**src/rtl/msrh_conf_pkg.sv**
```systemverilog
// Core-wide configuration constants shared by the LSU blocks.
package msrh_conf_pkg;
  localparam int PADDR_W       = 32;
  localparam int DCACHE_DATA_W = 128;
  localparam int STQ_SIZE      = 4;
endpackage

```
**src/rtl/msrh_lsu_pkg.sv**
```systemverilog
// LSU types for the committed-store drain buffer.
package msrh_lsu_pkg;
  import msrh_conf_pkg::*;

  localparam int DCACHE_LANE_B = DCACHE_DATA_W / 8;

  typedef struct packed {
    logic [PADDR_W-1:0] paddr;
    logic [63:0]        data;
    logic [7:0]         strb;
  } stq_drain_entry_t;

  typedef enum logic [1:0] {IDLE, REQ, WAIT_RESP, WAIT_REFILL} stq_drain_state_t;
endpackage

```
**src/rtl/msrh_stq_drain_align.sv**
```systemverilog
// Places an 8-byte store word and its byte enables into its slot of a D-cache line.
module msrh_stq_drain_align #(
  parameter int DCACHE_DATA_W = 128
) (
  input  logic [$clog2(DCACHE_DATA_W/8)-4:0] i_slot,
  input  logic [63:0]                        i_data,
  input  logic [7:0]                         i_strb,
  output logic [DCACHE_DATA_W-1:0]           o_data,
  output logic [DCACHE_DATA_W/8-1:0]         o_strb
);
  assign o_data = DCACHE_DATA_W'(i_data) << {i_slot, 6'd0};
  assign o_strb = (DCACHE_DATA_W/8)'(i_strb) << {i_slot, 3'd0};
endmodule

```
**src/rtl/msrh_stq_drain.sv**
```systemverilog
// In-order committed-store buffer draining oldest-first into the L1D write port.
// Optional build macro MSRH_STQ_DRAIN_MERGE_EN merges same-word stores into the youngest entry.
module msrh_stq_drain
  import msrh_lsu_pkg::*;
#(
  parameter int STQ_SIZE      = msrh_conf_pkg::STQ_SIZE,
  parameter int PADDR_W       = msrh_conf_pkg::PADDR_W,
  parameter int DCACHE_DATA_W = msrh_conf_pkg::DCACHE_DATA_W
) (
  input  logic                         i_clk,
  input  logic                         i_reset,
  input  logic                         i_enq_valid,
  output logic                         o_enq_ready,
  input  logic [PADDR_W-1:0]           i_enq_paddr,
  input  logic [63:0]                  i_enq_data,
  input  logic [7:0]                   i_enq_strb,
  output logic                         o_dc_req_valid,
  input  logic                         i_dc_req_ready,
  output logic [PADDR_W-1:0]           o_dc_req_paddr,
  output logic [DCACHE_DATA_W-1:0]     o_dc_req_data,
  output logic [DCACHE_DATA_W/8-1:0]   o_dc_req_strb,
  input  logic                         i_dc_resp_valid,
  input  logic                         i_dc_resp_hit,
  input  logic                         i_dc_refill_done,
  input  logic                         i_fence_req,
  output logic                         o_fence_done,
  output logic                         o_empty,
  output logic [$clog2(STQ_SIZE):0]    o_count
);
  localparam int OFS_W = $clog2(DCACHE_DATA_W/8);
  localparam int PTR_W = $clog2(STQ_SIZE);
  localparam int CNT_W = PTR_W + 1;

  stq_drain_entry_t r_mem [STQ_SIZE];
  logic [PTR_W-1:0] r_head;
  logic [PTR_W-1:0] r_tail;
  logic [CNT_W-1:0] r_count;
  stq_drain_state_t r_state;
  logic             r_req_valid;

  logic [PTR_W-1:0] w_young;
  logic             w_merge;
  logic             w_enq;
  logic             w_alloc;
  logic             w_pop;
  logic [CNT_W-1:0] w_count_nxt;
  logic [63:0]      w_merge_data;

  assign w_young = r_tail - PTR_W'(1);

`ifdef MSRH_STQ_DRAIN_MERGE_EN
  // The in-flight head must stay frozen, so it only absorbs stores while the FSM is idle.
  assign w_merge = (r_count != '0) &&
                   !((w_young == r_head) && (r_state != IDLE)) &&
                   (r_mem[w_young].paddr[PADDR_W-1:3] == i_enq_paddr[PADDR_W-1:3]);
`else
  assign w_merge = 1'b0;
`endif

  assign o_enq_ready = (r_count != CNT_W'(STQ_SIZE)) | w_merge;
  assign w_enq       = i_enq_valid & o_enq_ready;
  assign w_alloc     = w_enq & ~w_merge;
  assign w_pop       = (r_state == WAIT_RESP) & i_dc_resp_valid & i_dc_resp_hit;
  assign w_count_nxt = r_count + CNT_W'(w_alloc) - CNT_W'(w_pop);

  always_comb begin
    w_merge_data = r_mem[w_young].data;
    for (int b = 0; b < 8; b++) begin
      if (i_enq_strb[b]) w_merge_data[b*8 +: 8] = i_enq_data[b*8 +: 8];
    end
  end

  always_ff @(posedge i_clk) begin
    if (w_alloc) begin
      r_mem[r_tail] <= '{paddr: i_enq_paddr, data: i_enq_data, strb: i_enq_strb};
    end else if (w_enq) begin
      r_mem[w_young].data <= w_merge_data;
      r_mem[w_young].strb <= r_mem[w_young].strb | i_enq_strb;
    end
  end

  always_ff @(posedge i_clk) begin
    if (i_reset) begin
      r_head      <= '0;
      r_tail      <= '0;
      r_count     <= '0;
      r_state     <= IDLE;
      r_req_valid <= 1'b0;
    end else begin
      if (w_alloc) r_tail <= r_tail + PTR_W'(1);
      if (w_pop)   r_head <= r_head + PTR_W'(1);
      r_count <= w_count_nxt;
      case (r_state)
        IDLE: begin
          if (r_count != '0) begin
            r_state     <= REQ;
            r_req_valid <= 1'b1;
          end
        end
        REQ: begin
          if (i_dc_req_ready) begin
            r_state     <= WAIT_RESP;
            r_req_valid <= 1'b0;
          end
        end
        WAIT_RESP: begin
          if (i_dc_resp_valid) begin
            if (!i_dc_resp_hit) begin
              r_state <= WAIT_REFILL;
            end else if (w_count_nxt != '0) begin
              r_state     <= REQ;
              r_req_valid <= 1'b1;
            end else begin
              r_state <= IDLE;
            end
          end
        end
        WAIT_REFILL: begin
          // Replay the retained head once the line is back.
          if (i_dc_refill_done) begin
            r_state     <= REQ;
            r_req_valid <= 1'b1;
          end
        end
        default: r_state <= IDLE;
      endcase
    end
  end

  msrh_stq_drain_align #(.DCACHE_DATA_W(DCACHE_DATA_W)) u_align (
    .i_slot (r_mem[r_head].paddr[OFS_W-1:3]),
    .i_data (r_mem[r_head].data),
    .i_strb (r_mem[r_head].strb),
    .o_data (o_dc_req_data),
    .o_strb (o_dc_req_strb)
  );

  assign o_dc_req_valid = r_req_valid;
  assign o_dc_req_paddr = {r_mem[r_head].paddr[PADDR_W-1:OFS_W], OFS_W'(0)};
  assign o_empty        = (r_count == '0);
  assign o_count        = r_count;
  assign o_fence_done   = i_fence_req & o_empty & (r_state == IDLE);
endmodule
```
**config.mk**
```make
export PLATFORM = ihp-sg13g2
export DESIGN_NAME = msrh_stq_drain
export DESIGN_NICKNAME = d
export VERILOG_FILES = /design/src/rtl/msrh_conf_pkg.sv /design/src/rtl/msrh_lsu_pkg.sv /design/src/rtl/msrh_stq_drain_align.sv /design/src/rtl/msrh_stq_drain.sv
export SDC_FILE = /design/constraint.sdc
export NUM_CORES = 1
export LEC_CHECK = 0
export BUFFER_PORTS_ARGS = -buffer_cell sg13g2_buf_2
export CAP_MARGIN = 5
export CELL_PAD_IN_SITES_DETAIL_PLACEMENT = 0
export CELL_PAD_IN_SITES_GLOBAL_PLACEMENT = 1
export CORE_ASPECT_RATIO = 0.5
export CORE_MARGIN = 35
export CORE_UTILIZATION = 45
export DETAILED_ROUTE_END_ITERATION = 12
export PLACE_DENSITY_LB_ADDON = 0.05
export SLEW_MARGIN = 20
export SYNTH_ARGS = -nofsm -noshare
export SYNTH_HDL_FRONTEND = slang
export SYNTH_SLANG_ARGS = --single-unit
```
**constraint.sdc**
```tcl
create_clock -name i_clk -period 1.2 [get_ports i_clk]
set_input_delay 0.12 -clock i_clk [delete_from_list [all_inputs] [get_ports i_clk]]
set_output_delay 0.12 -clock i_clk [all_outputs]
set_load 0.01 [all_outputs]
```
Word level (Yosys, flattened, before mapping)
Memory sizes are Yosys's and may differ from the RTL's. A register that Yosys moved wholly into a read port is not among the register bits. Cells that the tools add are included.

Register bits: 10. Memory bits (writable): 416. Output and inout bits: 183. Memories: 1.

Add/subtract/negate cells: 4. Eq/ne operators: 10. Shift-type cells: 2. Mux-type cells: 18. Bitwise operators: 5. Reduce and logical (&&, ||, !) cells: 6.

Memory list: r_mem (words 4, width 104, rd ports 1, clocked after Yosys merged registers in 1, wr ports 1, RTL line msrh_stq_drain.sv:34) `stq_drain_entry_t r_mem [STQ_SIZE];`.

Operators with widths (count): $shl 64x7->128 (1); $shl 8x4->16 (1); $mux 2 (7); $ne 2x2->1 const B (5); $mux 1 (9); $pmux 2 s4 (1); $reduce_and 6->1 (1); $reduce_bool 3->1 (2); $and 1x1->1 (5); $add 2x1->2 const B (2); $eq 2x2->1 const B (2); $pmux 1 s4 (1); $reduce_and 4->1 (1); $add 3x1->3 (1); $logic_not 3->1 (1); $ne 3x3->1 const B (1); $sub 3x1->3 (1); $eq 2x1->1 const B (1); $logic_not 2->1 (1); $ne 2x1->1 const B (1).

Logic depth before layout (Yosys ltp)
Word-level depth: 9. Depth in mapped cells: 9.

By module
Synthesis repeated with hierarchy kept, for this count alone.

Cells, all modules: 1249. Area, all modules: 36181.0 um2.

By module, submodules not included: msrh_stq_drain (times used 1, cells an instance 1089, area an instance 34114.3 um2); msrh_stq_drain_align (times used 1, cells an instance 160, area an instance 2066.6 um2).

Worst setup path before layout
No wires, ideal clock.

Path type: register -> register. Start point: register r_count[1] (netlist: o_count[1]). End point: memory r_mem[0][0] in the netlist's numbering. Data arrival time: 1.058 ns. Slack: 0.021 ns. Stages on the path, launching flop included: 10. Path buffers: 5. Clock period less this slack: 1.179 ns. Path through: dfrbpq_1 > buf_16 > or2_1 > o21ai_1 > buf_4 > nor3_2 > buf_8 > buf_16 > buf_16 > mux2_1.

Cells in the longest elaborated chain, start to end: 4.

Ends and longest elaborated chain: start: declaration (RTL line msrh_stq_drain.sv:37) `logic [CNT_W-1:0] r_count;`; start signal: assignment (RTL line msrh_stq_drain.sv:92) `r_count <= w_count_nxt;`; $ne 3x3->1 (RTL line msrh_stq_drain.sv:60) `assign o_enq_ready = (r_count != CNT_W'(STQ_SIZE)) | w_merge;`; $and 1x1->1 (RTL line msrh_stq_drain.sv:61) `assign w_enq = i_enq_valid & o_enq_ready;`; $mux 1 (RTL line msrh_stq_drain.sv:74) `if (w_alloc) begin`; $mux 1 (not written as such) (RTL line msrh_stq_drain.sv:75) `r_mem[r_tail] <= '{paddr: i_enq_paddr, data: i_enq_data, strb: i_enq_strb};`; end: declaration (RTL line msrh_stq_drain.sv:34).

No other way between the ends.

==> impl_metrics.csv <==
group,metric,value,unit
status,status,"finished, violations left",
status,violations,"setup timing",
yosys,ys_seq_area_frac,0.571,
timing,fin_skew,0.00537,ns
timing,holdWs,0.0513,ns
routing,viasPerCell,5.49,
global_routing,antenna_found_initial,0,
timing,finalCritPeriodShare,1.16,
yosys,synth_cell_types,34,
clock_tree,insertion_delay,0.29,ns
yosys,synth_area,0.0357,sq mm
routing,routed_wirelength,71500,um
routing,wl_per_cell,33.1,um
timing,finalSetupViolations,169,
floorplan,start_util,0.465,
routing,metal4_length,353,um
worst_setup_path,critical_path_arrival,1.28,ns
clock_tree,root_buffer,"buf_16",
routing,wl_metal2,43000,um
global_routing,grt-ovfl-total,0,
timing,tightest_slew,0.214,ns
timing,fin_setup_tns,-24.00,ns
clock_tree,numCtsBuffers,61,
worst_setup_path,crit_path_max_fanout,8,
timing,worst_slack,-0.197,ns
global_routing,globalRouteTotalUtil,0.0709,
yosys,synth_cells,1250,
power,power_leakage,2.26,uW
yosys,synth_ff_type,"dfrbpq_1",
min_path,hp-class,"in2reg",
place,io_buffer_count,287,
routing,vias,11800,
place,routabilityCongestion,0.513,
place,dp_hpwl,55400,um
worst_setup_path,startpoint_type,"register",
floorplan,ios,295,
clock_tree,htreeDepth,3,
power,ir_drop,16.9,mV
yosys,synth_most_common_cell,"dfrbpq_1",
floorplan,die_w,468,um
global_routing,grt_max_degree,9,
yosys,syn_avg_cell_area,28.6,sq um
timing,slew_viol_final,0,
clock_tree,cts_tree,"done",
floorplan,coreArea,0.0767,sq mm
final_layout,final_nets,2266,
timing,fanout_violations,0,
yosys,synth_top_area_share,0.571,
timing,rsz0062_at_grt,"true",
final_layout,diodes,0,
worst_setup_path,critPathRequiredTime,1.08,ns
place,place_worst_setup_slack,-0.0854,ns
flow_run,cap_violations,0,
floorplan,dieArea,0.126,sq mm
clock_tree,clk_pin_slew,0.03,ns
final_layout,syn2layout_area_growth,34.0,%
timing,relSlewSlack,0.915,
clock_tree,cts_buffer_depth,3,
routing,drt-initial-drc-count,438,
yosys,synth_seq_cells,416,
global_routing,grt_pass1_vias,13400,
power,power_density,1010,mW/mm^2
clock_tree,cts_sinks,416,
worst_setup_path,cp-end-kind,"output pin",
global_routing,grt_first_pass_wirelength,105000,um
final_layout,post-route-util,0.624,
routing,drc_errors,0,
yosys,ys_warn_count,1,
routing,wl_metal3,28100,um
yosys,synth_common_cells,"dfrbpq_1, mux2_1, mux4_1",
min_path,min_path_cells,2,
floorplan,fp.dieH,269,um
timing,period_needed,1.40,ns
worst_setup_path,reg2reg_depth,8,
floorplan,rows,51,
yosys,yosysTopAreaCell,"dfrbpq_1",
worst_setup_path,worstSetupPathType,"reg2out",
routing,drt_pass1_iterations,4,
timing,hold_violations,0,
timing,max_freq,0.716,GHz
floorplan,nWellTaps,0,
final_layout,drive_above_1_share,0.258,
yosys,synthTopCellsByArea,"dfrbpq_1, mux2_1, mux4_1",
routing,ant_nets,0,
-- sequential cells by signal (all words and copies together) (netlist names), named ones only --
register / count
r_mem: 404
o_count: 3
r_head: 2
r_state: 2
r_tail: 2
o_dc_req_valid: 1
-- logic make-up (layout without fill, tap and decap cells) --
logic type      Yosys count  after routing  synth area share
simple gates            191            191            0.0497
xor+xnor                  3              3           0.00122
flops                   416            416             0.571
buf+inv                 111            599            0.0583
compound gates           20             20           0.00549
mux                     507            507             0.314
other cells               2            420          0.000407
-- cell usage in the layout, fill, tap and decap left out, drive strengths merged, types with 8 or more instances in the layout --
| cell type | count |
|---|---|
| dlygate4sd3 | 43 |
| mux2 | 406 |
| nor2 | 9 |
| o21ai | 8 |
| a21oi | 10 |
| and2 | 75 |
| buf | 550 |
| nor2b | 79 |
| dfrbpq | 416 |
| tiehi | 416 |
| mux4 | 101 |
-- cell type report --
class | count | area [sq um]
clock buffers | 65 | 2950
inverters | 6 | 32.7
flip-flops and latches | 416 | 20400
fillers | 3507 | 28900
tie cells | 420 | 3050
multi-input cells | 721 | 13300
repair buffers | 528 | 8080
-- worst max-delay path, stage by stage (launching register included) --
cell	delay (ns)
dfrbpq_2	0.20
mux4_1	0.27
buf_16	0.13
buf_4	0.11
buf_4	0.11
and2_1	0.09
buf_2	0.09
-- power breakdown --
part / internal, uW / switching [uW]
combinational: 6270 / 3470
clock: 7870 / 4070
sequential: 25100 / 1590
total: 39200 / 9140
-- routing by layer --
metal   global-route usage  vias up  share of wire
Metal5                   0        -              0
Metal4                   0        0         0.0049
Metal3               0.105       60           0.39
Metal2               0.187     5434           0.60
Metal1                   -     6353              -
-- what timing repair did --
item | in CTS | in global routing
resized for setup | 85 | 119
hold buffers | 43 | 0
endpoints found under the hold margin | 96 | 0
setup buffers | 20 | 19
endpoints found under the setup margin | 346 | 371
pin swaps | 8 | 7
-- worst paths after layout --
check,to,slack (ns),start
max,o_dc_req_data[111],-0.20,register
min,r_mem[0][53],0.05,i_enq_data[45]
max reg2reg,r_mem[2][4],-0.01,o_count[0]
min reg2reg,r_mem[2][88],0.31,r_mem[2][88]
-- per-stage QoR --
step	total power (uW)	std cells	area, sq um
floorplan	32200	1668	38700
global placement	35100	2013	42000
detailed placement	35500	2013	42000
CTS	48000	2140	46500
global route	50200	2156	47800
finish	48400	2156	47800
Note: power is estimated with default switching activity, not from simulation.
